The PDK used here is IHP SG13G2 with a modified .lib file: the timing, capacitance and power values were changed, while the .lef, .gds and wire RC files are unchanged. All results below are for the modified .lib, and differ from what the original PDK gives.

[config.mk]
export PLATFORM = ihp-sg13g2
export DESIGN_NAME = sprite_anim_ctrl
export DESIGN_NICKNAME = d
export VERILOG_FILES = /design/src/rtl/sprite_anim_ctrl.sv
export SDC_FILE = /design/constraint.sdc
export NUM_CORES = 1
export LEC_CHECK = 0
export BUFFER_PORTS_ARGS = -buffer_cell sg13g2_buf_2
export CORE_AREA = 25 25 105 108
export CTS_CLUSTER_SIZE = 8
export DETAILED_ROUTE_END_ITERATION = 10
export DIE_AREA = 0 0 130 133
export LIB_FILES = /design/modified/sg13g2_stdcell_typ_1p20V_25C.lib
export PLACE_DENSITY = 0.82
export REMOVE_ABC_BUFFERS = 1
export SYNTH_ARGS = -nofsm -noshare
export SYNTH_HDL_FRONTEND = slang
export SYNTH_SLANG_ARGS = --single-unit
[constraint.sdc]
create_clock -name clk -period 4.15 [get_ports clk]
set_input_delay 0.415 -clock clk [delete_from_list [all_inputs] [get_ports clk]]
set_output_delay 0.415 -clock clk [all_outputs]
set_load 0.01 [all_outputs]
[src/rtl/sprite_anim_ctrl.sv]
// sprite_anim_ctrl: animation tick divider, stand/run/jump motion FSM with
// facing tracking, frame selector, and a one-cycle registered sprite ROM
// address path.
// Build option: define SPRITE_ANIM_MIRROR_EN to mirror ROM addresses
// horizontally when the character faces left. Without it, rom_addr passes
// pix_addr through (range-checked), and no divide/modulo logic exists.
//
// Pixel handshake: pix_valid qualifies pix_addr in the cycle it is high.
// rom_valid qualifies rom_addr exactly one clock later. There is no
// back-pressure (no ready), so every qualified pixel produces a result.
// A pixel that lies outside the sprite box returns rom_valid=0, rom_addr=0.

module sprite_anim_ctrl #(
  parameter int FRAME_DIV       = 6000000,
  parameter int TICKS_PER_FRAME = 4,
  parameter int SPR_W           = 47,
  parameter int SPR_H           = 87
) (
  input  logic        clk,
  input  logic        rst,
  input  logic        move_l,
  input  logic        move_r,
  input  logic        jump_req,
  input  logic        on_ground,
  input  logic [11:0] pix_addr,
  input  logic        pix_valid,
  output logic [2:0]  anim_state,
  output logic [1:0]  frame_idx,
  output logic        frame_tick,
  output logic [11:0] rom_addr,
  output logic        rom_valid
);

  localparam int DIV_W = (FRAME_DIV > 1) ? $clog2(FRAME_DIV) : 1;
  localparam int SUB_W = (TICKS_PER_FRAME > 1) ? $clog2(TICKS_PER_FRAME) : 1;
  localparam logic [DIV_W-1:0] DIV_LAST  = DIV_W'(FRAME_DIV - 1);
  localparam logic [SUB_W-1:0] SUB_LAST  = SUB_W'(TICKS_PER_FRAME - 1);
  localparam logic [12:0]      PIX_COUNT = 13'(SPR_W * SPR_H);

  // Motion encoding doubles as anim_state[2:1].
  typedef enum logic [1:0] {
    ST_STAND = 2'b00,
    ST_RUN   = 2'b01,
    ST_JUMP  = 2'b10
  } state_e;

  state_e            state_q, state_d;
  logic              airborne_q, airborne_d;
  logic              facing_q, facing_d;
  logic [DIV_W-1:0]  div_q, div_d;
  logic [SUB_W-1:0]  sub_q, sub_d;
  logic [1:0]        frame_q, frame_d;
  logic [11:0]       rom_addr_q, rom_addr_d;
  logic              rom_valid_q, rom_valid_d;

  logic              tick_w;
  logic              only_l, only_r;
  state_e            walk_state;
  logic              in_range;
  logic [11:0]       mapped_addr;

  // Key decode shared by the FSM and the facing tracker.
  always_comb begin
    only_l     = move_l & ~move_r;
    only_r     = move_r & ~move_l;
    walk_state = (only_l | only_r) ? ST_RUN : ST_STAND;
  end

  // Tick divider: free-running 0..FRAME_DIV-1, pulse on the last count.
  always_comb begin
    tick_w = (div_q == DIV_LAST);
    div_d  = tick_w ? '0 : div_q + DIV_W'(1);
  end

  // Divider register.
  always_ff @(posedge clk or posedge rst) begin
    if (rst) div_q <= '0;
    else     div_q <= div_d;
  end

  // FSM state register (motion state plus the airborne flag of a jump).
  always_ff @(posedge clk or posedge rst) begin
    if (rst) begin
      state_q    <= ST_STAND;
      airborne_q <= 1'b0;
    end else begin
      state_q    <= state_d;
      airborne_q <= airborne_d;
    end
  end

  // FSM next state: a grounded jump request wins from any state; a jump only
  // ends after the character has left the ground and landed again.
  always_comb begin
    state_d    = state_q;
    airborne_d = airborne_q;
    if (jump_req && on_ground) begin
      state_d    = ST_JUMP;
      airborne_d = 1'b0;
    end else begin
      case (state_q)
        ST_STAND, ST_RUN: begin
          state_d    = walk_state;
          airborne_d = 1'b0;
        end
        ST_JUMP: begin
          if (airborne_q && on_ground) begin
            state_d    = walk_state;
            airborne_d = 1'b0;
          end else if (!on_ground) begin
            airborne_d = 1'b1;
          end
        end
        default: begin
          state_d    = ST_STAND;
          airborne_d = 1'b0;
        end
      endcase
    end
  end

  // FSM outputs: motion and facing are exposed directly on anim_state.
  always_comb begin
    anim_state = {state_q, facing_q};
    frame_idx  = frame_q;
    frame_tick = tick_w;
  end

  // Facing follows a single held direction key, in every motion state.
  always_comb begin
    if (only_r)      facing_d = 1'b1;
    else if (only_l) facing_d = 1'b0;
    else             facing_d = facing_q;
  end

  // Facing register; reset faces right.
  always_ff @(posedge clk or posedge rst) begin
    if (rst) facing_q <= 1'b1;
    else     facing_q <= facing_d;
  end

  // Frame sequencing: a motion change restarts the sequence and swallows a
  // coincident tick; a jump pins the sequence at frame 0.
  always_comb begin
    sub_d   = sub_q;
    frame_d = frame_q;
    if ((state_d != state_q) || (state_q == ST_JUMP)) begin
      sub_d   = '0;
      frame_d = 2'd0;
    end else if (tick_w) begin
      if (sub_q == SUB_LAST) begin
        sub_d   = '0;
        frame_d = frame_q + 2'd1;
      end else begin
        sub_d   = sub_q + SUB_W'(1);
      end
    end
  end

  // Frame sequencing registers.
  always_ff @(posedge clk or posedge rst) begin
    if (rst) begin
      sub_q   <= '0;
      frame_q <= 2'd0;
    end else begin
      sub_q   <= sub_d;
      frame_q <= frame_d;
    end
  end

`ifdef SPRITE_ANIM_MIRROR_EN
  localparam logic [11:0] W12 = 12'(SPR_W);
  logic [11:0] row_w;
  logic [11:0] col_w;
  logic [11:0] mirror_w;

  // Horizontal mirror inside the sprite row: column c becomes SPR_W-1-c.
  always_comb begin
    row_w    = pix_addr / W12;
    col_w    = pix_addr % W12;
    mirror_w = (row_w * W12) + (W12 - 12'd1 - col_w);
    // The registered facing applies, so a mid-line turn affects the next pixel.
    mapped_addr = facing_q ? pix_addr : mirror_w;
  end
`else
  // No mirroring in this build: the ROM is addressed in raster order.
  always_comb begin
    mapped_addr = pix_addr;
  end
`endif

  // ROM request: only in-box qualified pixels produce a valid address.
  always_comb begin
    in_range    = pix_valid && ({1'b0, pix_addr} < PIX_COUNT);
    rom_valid_d = in_range;
    rom_addr_d  = in_range ? mapped_addr : 12'd0;
  end

  // ROM request register (one clock of latency).
  always_ff @(posedge clk or posedge rst) begin
    if (rst) begin
      rom_addr_q  <= 12'd0;
      rom_valid_q <= 1'b0;
    end else begin
      rom_addr_q  <= rom_addr_d;
      rom_valid_q <= rom_valid_d;
    end
  end

  assign rom_addr  = rom_addr_q;
  assign rom_valid = rom_valid_q;

endmodule

[ihp-sg13g2_excerpts/config.mk]
# Some lines of ihp-sg13g2/config.mk
# The design's config.mk overrides what is set with ?=.
export DONT_USE_CELLS += \
sg13g2_lgcp_1 \
sg13g2_sighold \
sg13g2_slgcp_1 \
sg13g2_dfrbp_2
export IO_PLACER_V ?= Metal2
export IO_PLACER_H ?= Metal3
export CORE_MARGIN ?= 17.5
export PLACE_DENSITY ?= 0.65
export MIN_ROUTING_LAYER    ?= Metal2
export MAX_ROUTING_LAYER    ?= Metal5
[ihp-sg13g2_excerpts/tech.lef]
# Some lines of ihp-sg13g2/lef/sg13g2_tech.lef
LAYER Metal1
  TYPE ROUTING ;
  DIRECTION HORIZONTAL ;
  PITCH 0.42 ;
  WIDTH 0.16 ;
END Metal1
LAYER Metal2
  TYPE ROUTING ;
  DIRECTION VERTICAL ;
  PITCH 0.48 ;
  WIDTH 0.20 ;
END Metal2
LAYER Metal3
  TYPE ROUTING ;
  DIRECTION HORIZONTAL ;
  PITCH 0.42 ;
  WIDTH 0.20 ;
END Metal3
LAYER Metal4
  TYPE ROUTING ;
  DIRECTION VERTICAL ;
  PITCH 0.48 ;
  WIDTH 0.20 ;
END Metal4
LAYER Metal5
  TYPE ROUTING ;
  DIRECTION HORIZONTAL ;
  PITCH 0.42 ;
  WIDTH 0.20 ;
END Metal5
# Some lines of ihp-sg13g2/lef/sg13g2_stdcell.lef
SITE CoreSite
  CLASS CORE ;
  SIZE 0.48 BY 3.78 ;
END CoreSite
[ihp-sg13g2_excerpts/setRC.tcl]
# Some lines of ihp-sg13g2/setRC.tcl
# Resistance in kohm and capacitance in pF, per um of wire. Final timing uses extracted values instead.
set_layer_rc -layer Metal2 -resistance 2.53519E-03 -capacitance 1.69121E-04
set_layer_rc -layer Metal3 -resistance 1.54329E-03 -capacitance 1.82832E-04
set_layer_rc -layer Metal4 -resistance 6.31424E-04 -capacitance 1.66454E-04
set_layer_rc -layer Metal5 -resistance 6.84051E-04 -capacitance 8.57431E-05
set_wire_rc -signal -resistance 2.07259E-03 -capacitance 1.73072E-04
set_wire_rc -clock -resistance 2.48603E-03 -capacitance 1.44812E-04
[ihp-sg13g2_excerpts/modified/cells.lib]
/* modified .lib: these are not the original PDK's values */
/* An excerpt, not the whole library; the values are the modified ones that the flow read. It holds,
   for a selection of cell families, the type with the most instances after synthesis of run 1. Some
   cells of the worst setup path after layout of run 1 are included. Delay tables are given for some
   arcs of that path, cut to the rows and columns near its slews and loads. Further tables are
   examples, with their first few index points only. Other cells, attributes and tables are omitted.
   */
/* /design/modified/sg13g2_stdcell_typ_1p20V_25C.lib (modified) */
library (sg13g2_stdcell_typ_1p20V_25C) {
  delay_model : table_lookup;
  capacitive_load_unit (1,pf);
  leakage_power_unit : "1pW";
  time_unit : "1ns";
  voltage_unit : "1V";
  nom_voltage : 1.2;
  power_lut_template (POWER_7x7ds1) {
    variable_1 : input_transition_time;
    variable_2 : total_output_net_capacitance;
  }
  lu_table_template (TIMING_DELAY_7x7ds1) {
    variable_1 : input_net_transition;
    variable_2 : total_output_net_capacitance;
  }
  power_lut_template (passive_POWER_7x1ds1) {
    variable_1 : input_transition_time;
  }
  cell (sg13g2_a21oi_1) {
    area : 9.072;
    cell_leakage_power : 124.78;
    pin (Y) {
      direction : "output";
      function : "!((A1*A2)+B1)";
      max_capacitance : 0.3;
      timing () {
        related_pin : "A1";
        timing_sense : negative_unate;
        timing_type : combinational;
        cell_rise (TIMING_DELAY_7x7ds1) {
          index_1 ("0.0186, 0.0966, 0.174");
          index_2 ("0.001, 0.0234");
          values ( \
            "0.0558231, 0.212657", \
            "0.0864509, 0.251283", \
            "0.103217, 0.283758" \
          );
        }
      }
    }
    pin (A1) {
      direction : "input";
      capacitance : 0.00349615;
      rise_capacitance : 0.00346367;
      fall_capacitance : 0.00352863;
    }
    pin (A2) {
      direction : "input";
      capacitance : 0.00353741;
      rise_capacitance : 0.00359115;
      fall_capacitance : 0.00348367;
    }
    pin (B1) {
      direction : "input";
      capacitance : 0.00333882;
      rise_capacitance : 0.00342061;
      fall_capacitance : 0.00325704;
    }
  }
  cell (sg13g2_and2_1) {
    area : 9.072;
    cell_leakage_power : 94.9509;
    pin (X) {
      direction : "output";
      function : "(A*B)";
      max_capacitance : 0.3;
      internal_power () {
        related_pin : "B";
        rise_power (POWER_7x7ds1) {
          index_1 ("0.0186, 0.0966");
          index_2 ("0.001, 0.0234, 0.039");
          values ( \
            "0.0074695, 0.00785422, 0.00785646", \
            "0.00723385, 0.00757823, 0.00767032" \
          );
        }
      }
    }
    pin (A) {
      direction : "input";
      capacitance : 0.00282224;
      rise_capacitance : 0.00282425;
      fall_capacitance : 0.00282022;
    }
    pin (B) {
      direction : "input";
      capacitance : 0.00281509;
      rise_capacitance : 0.00287434;
      fall_capacitance : 0.00275584;
    }
  }
  cell (sg13g2_and4_1) {
    area : 14.5152;
    pin (X) {
      direction : "output";
      function : "(A*B*C*D)";
      max_capacitance : 0.3;
      timing () {
        related_pin : "A";
        timing_sense : positive_unate;
        timing_type : combinational;
        cell_rise (TIMING_DELAY_7x7ds1) {
          index_1 ("0.0186, 0.0966, 0.174, 0.3294");
          index_2 ("0.001, 0.0234, 0.039");
          values ( \
            "0.154745, 0.267444, 0.329416", \
            "0.19565, 0.309282, 0.371144", \
            "0.229058, 0.343937, 0.406212", \
            "0.279496, 0.397115, 0.459703" \
          );
        }
      }
    }
    pin (A) {
      direction : "input";
      capacitance : 0.00263044;
      rise_capacitance : 0.0026156;
      fall_capacitance : 0.00264529;
    }
    pin (B) {
      direction : "input";
      capacitance : 0.00277033;
      rise_capacitance : 0.00280859;
      fall_capacitance : 0.00273205;
    }
    pin (C) {
      direction : "input";
      capacitance : 0.00276522;
      rise_capacitance : 0.00281382;
      fall_capacitance : 0.00271663;
    }
    pin (D) {
      direction : "input";
      capacitance : 0.00277406;
      rise_capacitance : 0.00283313;
      fall_capacitance : 0.00271497;
    }
  }
  cell (sg13g2_buf_1) {
    area : 7.2576;
    cell_leakage_power : 101.492;
    pin (X) {
      direction : "output";
      function : "A";
      max_capacitance : 0.3;
    }
    pin (A) {
      direction : "input";
      capacitance : 0.00219549;
      rise_capacitance : 0.00222395;
      fall_capacitance : 0.00216703;
    }
  }
  cell (sg13g2_buf_2) {
    area : 9.072;
    pin (X) {
      direction : "output";
      function : "A";
      max_capacitance : 0.6;
      timing () {
        related_pin : "A";
        timing_sense : positive_unate;
        timing_type : combinational;
        cell_rise (TIMING_DELAY_7x7ds1) {
          index_1 ("0.0966, 0.174, 0.3294");
          index_2 ("0.001, 0.0468, 0.078");
          values ( \
            "0.140263, 0.247085, 0.31266", \
            "0.1766, 0.285643, 0.35132", \
            "0.229188, 0.344576, 0.409182" \
          );
        }
      }
    }
    pin (A) {
      direction : "input";
      capacitance : 0.00254068;
      rise_capacitance : 0.00258311;
      fall_capacitance : 0.00249825;
    }
  }
  cell (sg13g2_dfrbpq_1) {
    area : 48.9888;
    cell_leakage_power : 500.306;
    pin (Q) {
      direction : "output";
      function : "IQ";
      max_capacitance : 0.3;
      timing () {
        related_pin : "CLK";
        timing_sense : non_unate;
        timing_type : rising_edge;
        cell_rise (TIMING_DELAY_7x7ds1) {
          index_1 ("0.0186, 0.0966, 0.174");
          index_2 ("0.001, 0.0234, 0.039, 0.0648");
          values ( \
            "0.212584, 0.301316, 0.360226, 0.457969", \
            "0.263681, 0.353195, 0.412262, 0.509519", \
            "0.298591, 0.38794, 0.446993, 0.544234" \
          );
        }
      }
    }
    pin (CLK) {
      direction : "input";
      capacitance : 0.00335131;
      rise_capacitance : 0.00359291;
      fall_capacitance : 0.00306944;
      internal_power () {
        rise_power (passive_POWER_7x1ds1) {
          index_1 ("0.0186, 0.0966, 0.174");
          values ( \
            "0.00983165, 0.00948784, 0.00951134" \
          );
        }
      }
    }
    pin (D) {
      direction : "input";
      capacitance : 0.00171774;
      rise_capacitance : 0.00170553;
      fall_capacitance : 0.00172996;
    }
    pin (RESET_B) {
      direction : "input";
      capacitance : 0.00615486;
      rise_capacitance : 0.00616687;
      fall_capacitance : 0.00614484;
    }
    ff (IQ,IQN) {
      clear : "RESET_B'";
      clocked_on : "CLK";
      next_state : "D";
    }
  }
  cell (sg13g2_inv_1) {
    area : 5.4432;
    cell_leakage_power : 32.1316;
    pin (Y) {
      direction : "output";
      function : "!(A)";
      max_capacitance : 0.3;
      timing () {
        related_pin : "A";
        timing_sense : negative_unate;
        timing_type : combinational;
        cell_rise (TIMING_DELAY_7x7ds1) {
          index_1 ("0.0186, 0.0966, 0.174");
          index_2 ("0.001, 0.0234");
          values ( \
            "0.0308471, 0.127345", \
            "0.0597501, 0.191068", \
            "0.074189, 0.241545" \
          );
        }
      }
    }
    pin (A) {
      direction : "input";
      capacitance : 0.00275275;
      rise_capacitance : 0.00280243;
      fall_capacitance : 0.00270308;
    }
  }
  cell (sg13g2_mux2_1) {
    area : 18.144;
    cell_leakage_power : 125.633;
    pin (X) {
      direction : "output";
      function : "(!S*A0)+(S*A1)";
      max_capacitance : 0.3;
      timing () {
        related_pin : "A0";
        timing_sense : positive_unate;
        timing_type : combinational;
        cell_rise (TIMING_DELAY_7x7ds1) {
          index_1 ("0.0186, 0.0966, 0.174");
          index_2 ("0.001, 0.0234");
          values ( \
            "0.0699862, 0.132546", \
            "0.101446, 0.1643", \
            "0.122854, 0.1865" \
          );
        }
      }
    }
    pin (A0) {
      direction : "input";
      capacitance : 0.00280836;
      rise_capacitance : 0.00285124;
      fall_capacitance : 0.00276546;
    }
    pin (A1) {
      direction : "input";
      capacitance : 0.00291346;
      rise_capacitance : 0.00295617;
      fall_capacitance : 0.00287074;
    }
    pin (S) {
      direction : "input";
      capacitance : 0.00510081;
      rise_capacitance : 0.00514756;
      fall_capacitance : 0.00505407;
    }
  }
  cell (sg13g2_nand2_1) {
    area : 7.2576;
    cell_leakage_power : 86.9328;
    pin (Y) {
      direction : "output";
      function : "!(A*B)";
      max_capacitance : 0.3;
    }
    pin (A) {
      direction : "input";
      capacitance : 0.00331882;
      rise_capacitance : 0.00336679;
      fall_capacitance : 0.00327085;
    }
    pin (B) {
      direction : "input";
      capacitance : 0.00342484;
      rise_capacitance : 0.00356043;
      fall_capacitance : 0.00328923;
    }
  }
  cell (sg13g2_nand4_1) {
    area : 10.8864;
    pin (Y) {
      direction : "output";
      function : "!(A*B*C*D)";
      max_capacitance : 0.3;
      timing () {
        related_pin : "D";
        timing_sense : negative_unate;
        timing_type : combinational;
        cell_fall (TIMING_DELAY_7x7ds1) {
          index_1 ("0.0966, 0.174");
          index_2 ("0.0234, 0.039, 0.0648");
          values ( \
            "0.316084, 0.450056, 0.671219", \
            "0.341645, 0.476204, 0.697333" \
          );
        }
      }
    }
    pin (A) {
      direction : "input";
      capacitance : 0.00330168;
      rise_capacitance : 0.00333784;
      fall_capacitance : 0.00326552;
    }
    pin (B) {
      direction : "input";
      capacitance : 0.00346189;
      rise_capacitance : 0.00357303;
      fall_capacitance : 0.00335074;
    }
    pin (C) {
      direction : "input";
      capacitance : 0.00348343;
      rise_capacitance : 0.00360918;
      fall_capacitance : 0.00335768;
    }
    pin (D) {
      direction : "input";
      capacitance : 0.00344924;
      rise_capacitance : 0.00358946;
      fall_capacitance : 0.00330903;
    }
  }
  cell (sg13g2_nor2_1) {
    area : 7.2576;
    cell_leakage_power : 67.9973;
    pin (Y) {
      direction : "output";
      function : "!(A+B)";
      max_capacitance : 0.3;
    }
    pin (A) {
      direction : "input";
      capacitance : 0.0040441;
      rise_capacitance : 0.0040062;
      fall_capacitance : 0.00408201;
    }
    pin (B) {
      direction : "input";
      capacitance : 0.00388235;
      rise_capacitance : 0.00398038;
      fall_capacitance : 0.0037843;
    }
  }
  cell (sg13g2_nor4_1) {
    area : 10.8864;
    pin (Y) {
      direction : "output";
      function : "!(A+B+C+D)";
      max_capacitance : 0.3;
      timing () {
        related_pin : "C";
        timing_sense : negative_unate;
        timing_type : combinational;
        cell_rise (TIMING_DELAY_7x7ds1) {
          index_1 ("0.3294, 0.6408");
          index_2 ("0.001, 0.0234");
          values ( \
            "0.166528, 0.473528", \
            "0.200443, 0.564465" \
          );
        }
      }
    }
    pin (A) {
      direction : "input";
      capacitance : 0.00397238;
      rise_capacitance : 0.00392669;
      fall_capacitance : 0.00401805;
    }
    pin (B) {
      direction : "input";
      capacitance : 0.00399399;
      rise_capacitance : 0.00398185;
      fall_capacitance : 0.00400612;
    }
    pin (C) {
      direction : "input";
      capacitance : 0.0039532;
      rise_capacitance : 0.00397161;
      fall_capacitance : 0.00393478;
    }
    pin (D) {
      direction : "input";
      capacitance : 0.00376734;
      rise_capacitance : 0.00388953;
      fall_capacitance : 0.00364517;
    }
  }
  cell (sg13g2_o21ai_1) {
    area : 9.072;
    cell_leakage_power : 86.1152;
    pin (Y) {
      direction : "output";
      function : "!((A1+A2)*B1)";
      max_capacitance : 0.3;
      timing () {
        related_pin : "A1";
        timing_sense : negative_unate;
        timing_type : combinational;
        cell_rise (TIMING_DELAY_7x7ds1) {
          index_1 ("0.0186, 0.0966, 0.174");
          index_2 ("0.001, 0.0234, 0.039");
          values ( \
            "0.0741941, 0.248226, 0.367392", \
            "0.105837, 0.284196, 0.403676", \
            "0.126411, 0.314979, 0.434897" \
          );
        }
      }
    }
    pin (A1) {
      direction : "input";
      capacitance : 0.0032704;
      rise_capacitance : 0.00336025;
      fall_capacitance : 0.00318055;
    }
    pin (A2) {
      direction : "input";
      capacitance : 0.00324038;
      rise_capacitance : 0.00342171;
      fall_capacitance : 0.00305905;
    }
    pin (B1) {
      direction : "input";
      capacitance : 0.00311334;
      rise_capacitance : 0.00320063;
      fall_capacitance : 0.00302605;
    }
  }
  cell (sg13g2_or3_1) {
    area : 12.7008;
    cell_leakage_power : 124.361;
    pin (X) {
      direction : "output";
      function : "(A+B+C)";
      max_capacitance : 0.3;
      timing () {
        related_pin : "A";
        timing_sense : positive_unate;
        timing_type : combinational;
        cell_rise (TIMING_DELAY_7x7ds1) {
          index_1 ("0.0186, 0.0966, 0.174");
          index_2 ("0.001, 0.0234");
          values ( \
            "0.0664931, 0.136163", \
            "0.108605, 0.178681", \
            "0.137236, 0.208437" \
          );
        }
      }
    }
    pin (A) {
      direction : "input";
      capacitance : 0.00324279;
      rise_capacitance : 0.00325601;
      fall_capacitance : 0.00322958;
    }
    pin (B) {
      direction : "input";
      capacitance : 0.00315954;
      rise_capacitance : 0.00320547;
      fall_capacitance : 0.0031136;
    }
    pin (C) {
      direction : "input";
      capacitance : 0.00300385;
      rise_capacitance : 0.00312424;
      fall_capacitance : 0.00288347;
    }
  }
  cell (sg13g2_xnor2_1) {
    area : 14.5152;
    cell_leakage_power : 202.558;
    pin (Y) {
      direction : "output";
      function : "!(A^B)";
      max_capacitance : 0.3;
      timing () {
        related_pin : "A";
        timing_sense : non_unate;
        timing_type : combinational;
        cell_rise (TIMING_DELAY_7x7ds1) {
          index_1 ("0.0186, 0.0966");
          index_2 ("0.001, 0.0234, 0.039");
          values ( \
            "0.0538521, 0.184551, 0.273584", \
            "0.0811184, 0.216397, 0.30579" \
          );
        }
      }
      internal_power () {
        related_pin : "B";
        rise_power (POWER_7x7ds1) {
          index_1 ("0.0186, 0.0966, 0.174");
          index_2 ("0.001, 0.0234");
          values ( \
            "0.00962514, 0.00958514", \
            "0.00921714, 0.0094079", \
            "0.00922389, 0.00942476" \
          );
        }
      }
    }
    pin (A) {
      direction : "input";
      capacitance : 0.00668993;
      rise_capacitance : 0.00672943;
      fall_capacitance : 0.00665043;
    }
    pin (B) {
      direction : "input";
      capacitance : 0.00605509;
      rise_capacitance : 0.00608044;
      fall_capacitance : 0.00602974;
    }
  }
}
Results with the modified .lib:
The excerpt's cells in the synthesized netlist of run 1
- cells by type (cell ; number ; area (µm²)):
    dfrbpq_1 ; 44 ; 2155.5
    and2_1 ; 16 ; 145.2
    nor2_1 ; 15 ; 108.9
    xnor2_1 ; 13 ; 188.7
    nand2_1 ; 11 ; 79.8
    inv_1 ; 11 ; 59.9
    nand4_1 ; 10 ; 108.9
    nor4_1 ; 7 ; 76.2
    o21ai_1 ; 6 ; 54.4
    mux2_1 ; 4 ; 72.6
    a21oi_1 ; 4 ; 36.3
    or3_1 ; 3 ; 38.1
    buf_1 ; 3 ; 21.8
    and4_1 ; 1 ; 14.5
    buf_2 ; 1 ; 9.1
    types not in the excerpt (11) ; 41 ; 455.4
    total ; 190 ; 3625.2

Slew, load and delay along the final worst setup path of run 1
With extracted wires. A load is pins plus wire; the timer also models wire resistance, so a delay can differ from the table's value at that load.
- path type: register to output
- launch clock arrival: 0.3605 ns
- arcs (cell ; pins ; transitions ; wire delay to the input (ns) ; input transition (ns) ; load (pF) ; cell delay (ns)):
    dfrbpq_1 ; CLK -> Q ; rise -> rise ; 0.0000 ; 0.0697 ; 0.0281 ; 0.3531
    and4_1 ; A -> X ; rise -> rise ; 0.0001 ; 0.1629 ; 0.0123 ; 0.2822
    nand4_1 ; D -> Y ; rise -> fall ; 0.0001 ; 0.1013 ; 0.0398 ; 0.4578
    nor4_1 ; C -> Y ; fall -> rise ; 0.0006 ; 0.4932 ; 0.0062 ; 0.2621
    buf_2 ; A -> X ; rise -> rise ; 0.0001 ; 0.2177 ; 0.0127 ; 0.2196
- arrival time: 1.9363 ns
- required time: 3.7350 ns
- path slack: 1.7987 ns

Results with the modified .lib:
==> results of run 1 <==
worst min-delay path by stage:
stage / start / endpoint / slack (ns) / depth (start not counted)
floorplan: div_q[3] / div_q[3] / 0.36 / 1
global placement: div_q[6] / div_q[6] / 0.38 / 1
detailed placement: div_q[6] / div_q[6] / 0.38 / 1
CTS: on_ground / airborne_q / 0.25 / 2
global route: on_ground / airborne_q / 0.23 / 2
finish: on_ground / airborne_q / 0.26 / 2
synth_stat cells (2+ instances only):
cell type and n:
nor4_2 2, nand3_1 9, nand2b_1 4, nor2b_1 3
and2_1 16, nor3_1 13, inv_1 11, or3_1 3
dfrbpq_1 44, o21ai_1 6, xnor2_1 13, nand2_1 11
xor2_1 5, nor4_1 7, nor2_1 15, a21oi_1 4
mux2_1 4, nand4_1 10, buf_1 3
state kept, by name (all words and copies together), names as in the netlist:
signal	cells
rom_valid	1
sub_q	2
airborne_q	1
frame_idx	2
facing_q	1
div_q	23
rom_addr	12
state_q	2
cell families (layout without fill, tap and decap cells):
family                    count (synthesis)  in the layout  synth area share
buffers and inverters                    16             69            0.0290
muxes                                     4              4            0.0200
and+or+nand+nor                          97             97             0.255
AOI/OAI and AO/OA                        11             11            0.0290
xor gates and xnor gates                 18             18            0.0721
DFF                                      44             44             0.595
metrics by stage:
step	total power (W)	worst slack [ns]	cell area, um^2
final	0.000768	1.80	4160
after global routing	0.000793	1.60	4160
after CTS	0.000774	1.77	4160
after detailed placement	0.000575	2.09	3970
after global placement	0.000574	2.14	3970
after floorplan	0.000554	1.97	3580
layer usage:
layer | GRT usage | wire [um]
Metal4 | 0 | 96
Metal3 | 0.0787 | 2690
Metal5 | 0 | 0
Metal2 | 0.115 | 2880
report_power, final:
group | switching [W] | total [W] | internal [W]
Clock | 0.0000968 | 0.000204 | 0.000107
Combinational | 0.0000275 | 0.0000467 | 0.0000192
Sequential | 0.00000408 | 0.000518 | 0.000514
layout make-up:
cell class	instances	share of cell area
Timing Repair Buffer	45	0.0946
Inverter	11	0.0144
Sequential cell	44	0.518
Clock buffer	13	0.0453
Multi-Input combinational cell	130	0.328
==> results.md, run 1 <==
* Die height at roughly 130 um
* Nets at 260
* Status: finished, final reports clean
* Cts repair resizes at 0
* CTS root buffer: buf_4
* Share of layout cells above drive strength 1 at 0.222
* Startpoint class of the critical path: flop
* Total Wirelength at 5.68 mm
* Initial core utilization at 0.577
* Area Overhead vs Synth at 14.8%
* WP depth at 4
* Yosys reg bits at 44
* Avg Cell Area, Syn at 19.1 um^2
* Required time worst endpoint at approximately 3.7 ns
* Setup CP Type: flop to primary output
* Largest net degree at the start of global routing at 9
* CP Capture Point: frame_tick
* Syn Std Cell Area at roughly 3600 um^2
* Fmax at 425 MHz
* Post-synthesis sequential area ratio at 0.595
* Vias at approximately 1500
* Final max-slew violation count at 0
* Fin crit period at around 2.4 ns
* Crit. Startpoint: div_q[0]
* Crit-path cells: and4_1, nand4_1, nor4_1, buf_2
* GRT Util Overall at 0.0474
* DRT iter0 DRCs at 70
* Commonest cells after routing, fill and taps aside: dfrbpq_1 (44), buf_2 (37), and2_1 (16)
* Cell family with most CP delay: simple AND/OR/NAND/NOR gates
* Die ar. at between 15000 and 20000 um^2
* Remaining global-route overflow at 0
* Final hold slack at between 0.2 and 0.3 ns
* Synth top area share at 0.595
* Buf+Inv Stages, Crit Path at 1
* Highest ir drop seen on vdd at around 1.2 mV
* Post-Layout Cell Count at 243
* Synth warn at 1
* Cells after Synth at 190
* Area of the multi-input gates at ~1400 um^2
* Tap Cells at 0
* Detailed placer's ending HPWL at between 4 and 5 mm
* Final period util at 0.567
* Hold-fix buffer count after cts at 0
* ANT nets after route at 0
* N_diodes at 0
* CP max FO at 8
* Final Core Density at 0.662
* GP Congestion at 0.530
* Unrepaired setup endpoints after global routing: no
* CTS max path bufs at 2
* DRC violations left at 0
* CP Capture Type: primary output
* Worst Skew at roughly 0.0050 ns
* Synth area leader: dfrbpq_1
* Leak Pwr at around 110 nW
* Clock transition at the registers of the reported paths at around 0.07 ns
* Port bufs at 37
* Die width at around 130 um
* Largest stage delay on the critical path at between 0.4 and 0.5 ns
* Fillers at 295
* Worst Hold Class: primary input to flop
* Placed cell count at 230
* CTS Sinks at between 40 and 50
* CP max stage cell: nand4_1
* Final hold violation count at 0
* Post-CTS setup repair buffer count at 0
* Max-slew headroom at 0.803
* Reg2reg path depth at 4
* Standard-cell rows at 21
* First-pass GRT wire length at between 9 and 10 mm
* Setup TNS at 0 ns
* Register area at about 2200 um^2
* Max-fanout violation count at 0
* Synth area leaders: dfrbpq_1 (59%), xnor2_1 (5.2%), and2_1 (4.0%), nor3_1 (3.3%), nand4_1 (3.0%)
* Core area at about 6300 um^2
* Clock latency at the later pin of the worst-skew pair at ~0.36 ns
* H-Tree Depth at 3
* Reg2reg setup slack at between 2 and 2.5 ns
* First-pass detailed-route iteration total at 4
* Worst r2r dst: div_q[15]
* Post-DR wirelength/cell at between 20 and 25 um
* Vias in the first global route at between 1000 and 1500
* Top_reg_cell synth: dfrbpq_1
* CTS Buf Count at 9
* IO Count at 38
* TritonCTS clock tree: done
* Worst R2R Start: div_q[0]
* Arr. time, crit path at a little under 2 ns
* Antenna violations before repair at 0
* Most common cell after layout, fill and taps aside: dfrbpq_1
* Worst slew pin tran at roughly 0.49 ns
* Max_cap viols at 0
* Count of different cell masters after synthesis at 26
* Power per Cell Area at between 150 and 200 nW/um^2
* Vias/cell at around 6
* Final setup fails at 0
(Power assumes the default switching activity.)
==> inputs of run 2 (changes only) <==
- CORE_AREA: 25 25 105 108 -> 25 25 112 115
- DIE_AREA: 0 0 130 133 -> 0 0 137 140
- PLACE_DENSITY: 0.82 -> 0.73
- clock period: 4.15 -> 1.94 ns (I/O delays scaled with it)
Results with the modified .lib:
==> run 2 against run 1 <==
  * Design area up 3.4%
  * Non-clock buffer count up 9
  * Core utilization down 8.9 points
  * Critical endpoint unchanged
  * Cell count up 3.7%
==> results.md, run 2 (synthesis results as in run 1) <==
* Status: finished, final reports clean
* First-pass GRT wire length at roughly 9.5 mm
* DRC violations left at 0
* Number of flip-flops in the largest register at 23
* Vias in the first global route at between 1500 and 2000
* NetSw at 0.000282 W
* Metal4 wire len at 27 um
* CP max FO at 6
* Remaining global-route overflow at 0
* Required time worst endpoint at roughly 1.8 ns
* GP Congestion at 0.517
* Die width at ~140 um
* ANT nets after route at 0
* Final setup fails at 0
* CTS Sinks at 44
* CTS root buffer: buf_4
* Antenna violations before repair at 0
* Power per Cell Area at ~380 nW/um^2
* Arr. time, crit path at between 1.5 and 2 ns
* Area Overhead vs Synth at 18.7%
* Clk pwr share at 0.268
* Tap Cells at 0
* Worst Skew at between 0.004 and 0.005 ns
* CTS Buf Count at 9
* Top sig layer: Metal5
* Final max-slew violation count at 0
* TritonCTS clock tree: done
* Total Wirelength at roughly 5.9 mm
* Standard-cell rows at 23
* Max-slew headroom at 0.835
* Final period util at 0.935
* Max-fanout violation count at 0
* Initial core utilization at 0.483
* Routed length on Metal3 at a little under 3 mm
* Clock transition at the registers of the reported paths at 0.07 ns
* CTS max path bufs at 2
* Largest stage delay on the critical path at ~0.32 ns
* Vias at around 1500
* CP Capture Type: primary output
* Fin crit period at ~1.8 ns
* Worst Hold Class: primary input to flop
* Largest Register: div_q
* Wl on Metal2 at approximately 3 mm
* GRT Util Overall at 0.0444
* Die ar. at roughly 19000 um^2
* Clock latency at the later pin of the worst-skew pair at 0.36 ns
* Fmax at about 550 MHz
* Startpoint class of the critical path: flop
* First-pass detailed-route iteration total at 4
* Setup CP Type: flop to primary output
* Crit-path cells: and4_1, nand4_1, buf_8, nor4_2, buf_2
* Highest ir drop seen on vdd at between 2 and 3 mV
* Final Power at around 0.0017 W
* Largest net degree at the start of global routing at 9
* N_diodes at 0
* Unrepaired setup endpoints after global routing: no
* Max_cap viols at 0
* Worst slew pin tran at 0.414 ns
* Sequential Power Share at 0.669
* Final Core Density at 0.573
* Share of layout cells above drive strength 1 at 0.250
* Net Sw Frac at 0.171
* CP max stage cell: dfrbpq_2
* Final hold violation count at 0
* Combinational share of power at 0.063
* Detailed placer's ending HPWL at 4.58 mm
* Commonest cells after routing, fill and taps aside: dfrbpq_1 (41), buf_2 (38), and2_1 (16)
* Leak Pwr at 155 nW
* H-Tree Depth at 3
* P_int at ~0.0014 W
* Post-DR wirelength/cell at ~24 um
* IO Count at 38
* DRT iter0 DRCs at 78
* Die height at 140 um
* Nets at between 200 and 300
* Most common cell after layout, fill and taps aside: dfrbpq_1
* Port bufs at 37
* Core area at 7510 um^2
* Vias/cell at 5.81
## run 2: area by class of cell
| cell class | instances | area [um^2] |
|---|---|---|
| fillers | 396 | 3210 |
| flip-flops and latches | 44 | 2160 |
| multi-input cells | 130 | 1380 |
| repair buffers | 54 | 517 |
| clock buffers | 13 | 189 |
| inverters | 11 | 59.9 |
## run 2: worst max-delay path: cells and delay by family, from the launching register on
family        cells  cell delay [ns]
simple gates      3             0.54
flops             1             0.32
buf+inv           2             0.38
## run 2: power groups by stage
stage	sequential [W]	combinational [W]	clock, W
CTS	0.00111	0.000105	0.000461
detailed placement	0.00113	0.000105	0
floorplan	0.00114	0.0000499	0
global route	0.00111	0.000117	0.000494
finish	0.00111	0.000104	0.000443
global placement	0.00113	0.000103	0
## run 2: routing by layer
layer	vias up	GRT usage
Metal2	639	0.106
Metal4	2	0
Metal3	7	0.0753
Metal5	-	0
Metal1	815	-
## run 2: worst paths after layout
path	start	to	slack, ns	cells past startpoint
worst min-delay path	move_r	facing_q	0.04	2
worst min register to register	div_q[3]	div_q[3]	0.41	1
max in group asynchronous	rst	rom_addr[4]	0.96	4
worst max-delay path	div_q[0]	frame_tick	0.13	5
worst max register to register	div_q[17]	sub_q[0]	0.27	4
min in group asynchronous	rst	div_q[5]	0.41	2
## run 2: repair_timing
item | in CTS | in global routing
resized for setup | 3 | 4
hold endpoints to repair | 0 | 1
pin swaps | 0 | 2
setup buffers | 0 | 5
hold buffers | 0 | 1
setup endpoints to repair | 1 | 1
## run 2: metrics by stage
stage | setup TNS (ns) | hold WS, ns | setup WS, ns | cell area (um^2) | cells
floorplan | -0.806 | 0.264 | -0.0183 | 3580 | 185
finish | 0 | 0.0383 | 0.125 | 4300 | 252
CTS | 0 | 0.00116 | 0.0168 | 4230 | 246
global placement | 0 | 0.384 | 0.285 | 4030 | 233
detailed placement | 0 | 0.386 | 0.257 | 4030 | 233
global route | 0 | 0.00291 | 0.00346 | 4300 | 252
==> inputs of run 3 (changes only) <==
- ABC_AREA: default -> 1
- CORE_AREA: 25 25 112 115 -> 25 25 110 113
- DIE_AREA: 0 0 137 140 -> 0 0 135 138
- PLACE_DENSITY: 0.73 -> 0.74
Results with the modified .lib:
==> run 3 against run 2 <==
  * The run now ends with setup timing unresolved
  * Hold slack got worse by 0.0055 ns
  * Die area decreased by 2.9%
  * Register-to-register slack got worse by 0.29 ns
  * Wire length decreased by 6.9%
  * Critical path type is now flop to flop
  * Area after synthesis decreased by 4.8%
  * Sequential cell count unchanged
  * Highest routed layer is now Metal4
  * Largest power group unchanged
  * Sequential share of layout area increased by 1.3 points
  * Critical path depth increased by 5
  * Sequential power about the same
  * Clock power decreased by 1%
  * Cell count increased by 4.0%
==> results.md, run 3 <==
* Clock latency at the later pin of the worst-skew pair at between 0.3 and 0.4 ns
* Total Wirelength at 5.53 mm
* Antenna violations before repair at 0
* CTS Sinks at 44
* Syn Std Cell Area at about 3500 um^2
* Area Overhead vs Synth at 21.5%
* Worst Hold Class: primary input to flop
* Fin crit period at about 2.0 ns
* Arr. time, crit path at 2.15 ns
* Crit-path cells: nand3_1, nor3_2, nand4_1, nor3_2, nand4_1, buf_4, nor2_2, nand2_2, nor2b_1, xnor2_1
* Synth area leaders: dfrbpq_1 (62%), nor2b_1 (5.3%), inv_1 (4.9%), nor2_1 (4.2%), xnor2_1 (4.2%)
* Share of layout cells above drive strength 1 at 0.275
* First-pass GRT wire length at between 8 and 9 mm
* Vias in the first global route at approximately 1400
* NetSw at between 0.0002 and 0.0003 W
* Standard-cell rows at 22
* Status: finished, violations left
* Synth top area share at 0.624
* Metal3 Usage GRT at 0.0731
* N_diodes at 0
* Highest ir drop seen on vdd at about 5.2 mV
* Clk pwr share at 0.267
* Vias at between 1000 and 1500
* CTS root buffer: buf_4
* Most common cell after layout, fill and taps aside: dfrbpq_1
* Grt Metal4 use at 0.000963
* GRT Util Overall at 0.0427
* Cell family with most CP delay: simple AND/OR/NAND/NOR gates
* DRT iter0 DRCs at just under 50
* Final max-slew violation count at 0
* Net Sw Frac at 0.165
* Die height at about 140 um
* Remaining global-route overflow at 0
* Max_cap viols at 0
* Final worst slack at -0.0185 ns
* Fmax at 511 MHz
* Die width at 135 um
* First-pass detailed-route iteration total at 4
* Buf+Inv Stages, Crit Path at 1
* Top_reg_cell synth: dfrbpq_1
* Combinational share of power at 0.058
* Final setup fails at 1
* Core area at approximately 7000 um^2
* Worst slack at placement at -0.0220 ns
* Max-slew headroom at 0.847
* Setup CP Type: flop to flop
* Required time worst endpoint at between 2 and 2.5 ns
* IO Count at 38
* Nets at approximately 280
* CTS max path bufs at 2
* TritonCTS clock tree: done
* Startpoint class of the critical path: flop
* Cells after Synth at 193
* Global Route Metal2 Usage at 0.0990
* CP Capture Type: flop
* Unrepaired setup endpoints after global routing: yes
* ANT nets after route at 0
* Worst slew pin tran at between 0.3 and 0.4 ns
* Final hold violation count at 0
* Worst Skew at just over 0.007 ns
* Largest stage delay on the critical path at 0.27 ns
* Commonest cells in the netlist: dfrbpq_1 (44), inv_1 (31), nor2_1 (20), nor2b_1 (20), nand2_1 (13)
* Post-DR wirelength/cell at 21.1 um
* Setup TNS at -0.0185 ns
* Gr busiest metal: Metal2
* CP max stage cell: dfrbpq_1
* Yosys reg bits at 44
* Largest net degree at the start of global routing at 9
* Synth warn at 1
* CP max FO at 4
* P_int at roughly 0.0014 W
* Avg Cell Area, Syn at 17.9 um^2
* Synth area leader: dfrbpq_1
* Vias/cell at around 5.4
* Failing checks: setup timing
* Leak Pwr at 139 nW
* Final period util at 1.01
* CTS Buf Count at 9
* Die ar. at between 15000 and 20000 um^2
* H-Tree Depth at 3
* Number of flip-flops in the largest register at 23
* GP Congestion at between 0.5 and 0.6
* Initial core utilization at 0.491
* Largest Register: div_q
* Commonest cells after routing, fill and taps aside: dfrbpq_1 (41), buf_2 (38), inv_1 (28)
* Post-synthesis sequential area ratio at 0.624
* Tap Cells at 0
* Sequential Power Share at 0.675
* Max-fanout violation count at 0
* Detailed placer's ending HPWL at approximately 4.5 mm
* DRC violations left at 0
* Clock transition at the registers of the reported paths at ~0.070 ns
* Count of different cell masters after synthesis at 19
* Reg2reg setup slack at -0.02 ns
* Port bufs at 37
* Power per Cell Area at just under 400 nW/um^2
* Most frequent cell after synthesis: dfrbpq_1
## run 3: per-stage QoR
stage	utilization	cell area, um^2	cells	power (W)	hold slack [ns]
final	0.597	4190	262	0.00164	0.0327
after global routing	0.597	4190	262	0.00170	0.00352
after detailed placement	0.553	3890	243	0.00123	0.381
after CTS	0.582	4090	257	0.00165	0.00479
after floorplan	-	3440	191	0.00118	0.264
after global placement	0.553	3890	243	0.00122	0.362
## run 3: worst paths after layout
path | startpoint | end | depth (start not counted)
setup / recovery | div_q[2] | div_q[21] | 10
hold / removal | pix_addr[8] | rom_addr[8] | 2
setup reg to reg | div_q[2] | div_q[21] | 10
hold reg to reg | div_q[2] | div_q[2] | 2
max in group asynchronous | rst | div_q[11] | 4
min in group asynchronous | rst | rom_addr[10] | 2
## run 3: layer usage
layer | part of all wire | vias up | routed length (um)
Metal1 | - | 792 | -
Metal2 | 0.51 | 590 | 2830
Metal3 | 0.47 | 35 | 2590
Metal4 | 0.019 | 0 | 107
Metal5 | 0 | - | 0
## run 3: area by class of cell
cell class	count	area (um^2)
repair buffers	58	523
multi-input cells	116	1140
inverters	31	178
fillers	369	2830
flip-flops and latches	44	2160
clock buffers	13	189
## run 3: power groups by stage
stage / registers (W) / logic (W) / clock network, W
floorplan: 0.00114 / 0.0000461 / 0
global placement: 0.00113 / 0.0000944 / 0
detailed placement: 0.00113 / 0.0000963 / 0
CTS: 0.00111 / 0.0000970 / 0.000448
global route: 0.00111 / 0.000107 / 0.000482
finish: 0.00111 / 0.0000952 / 0.000438
## run 3: worst reg2reg max path: cells and delay by family, from the launching register on
kind	cells	stage delay (ns)
simple gates	8	1.20
xor+xnor	1	0.12
buf+inv	1	0.18
flops	1	0.27
## run 3: kinds of logic after synthesis
group	share of synthesized area
flops	0.624
buf+inv	0.0531
compound gates	0.0236
xor+xnor	0.0504
simple gates	0.249
## run 3: timing repair
| item | 4_1_cts | 5_1_grt |
|---|---|---|
| pin swaps | 0 | 7 |
| setup endpoints to repair | 6 | 11 |
| gates resized for setup | 1 | 14 |
| hold buffers | 0 | 1 |
| endpoints found under the hold margin | 0 | 1 |
| setup buffers | 1 | 4 |
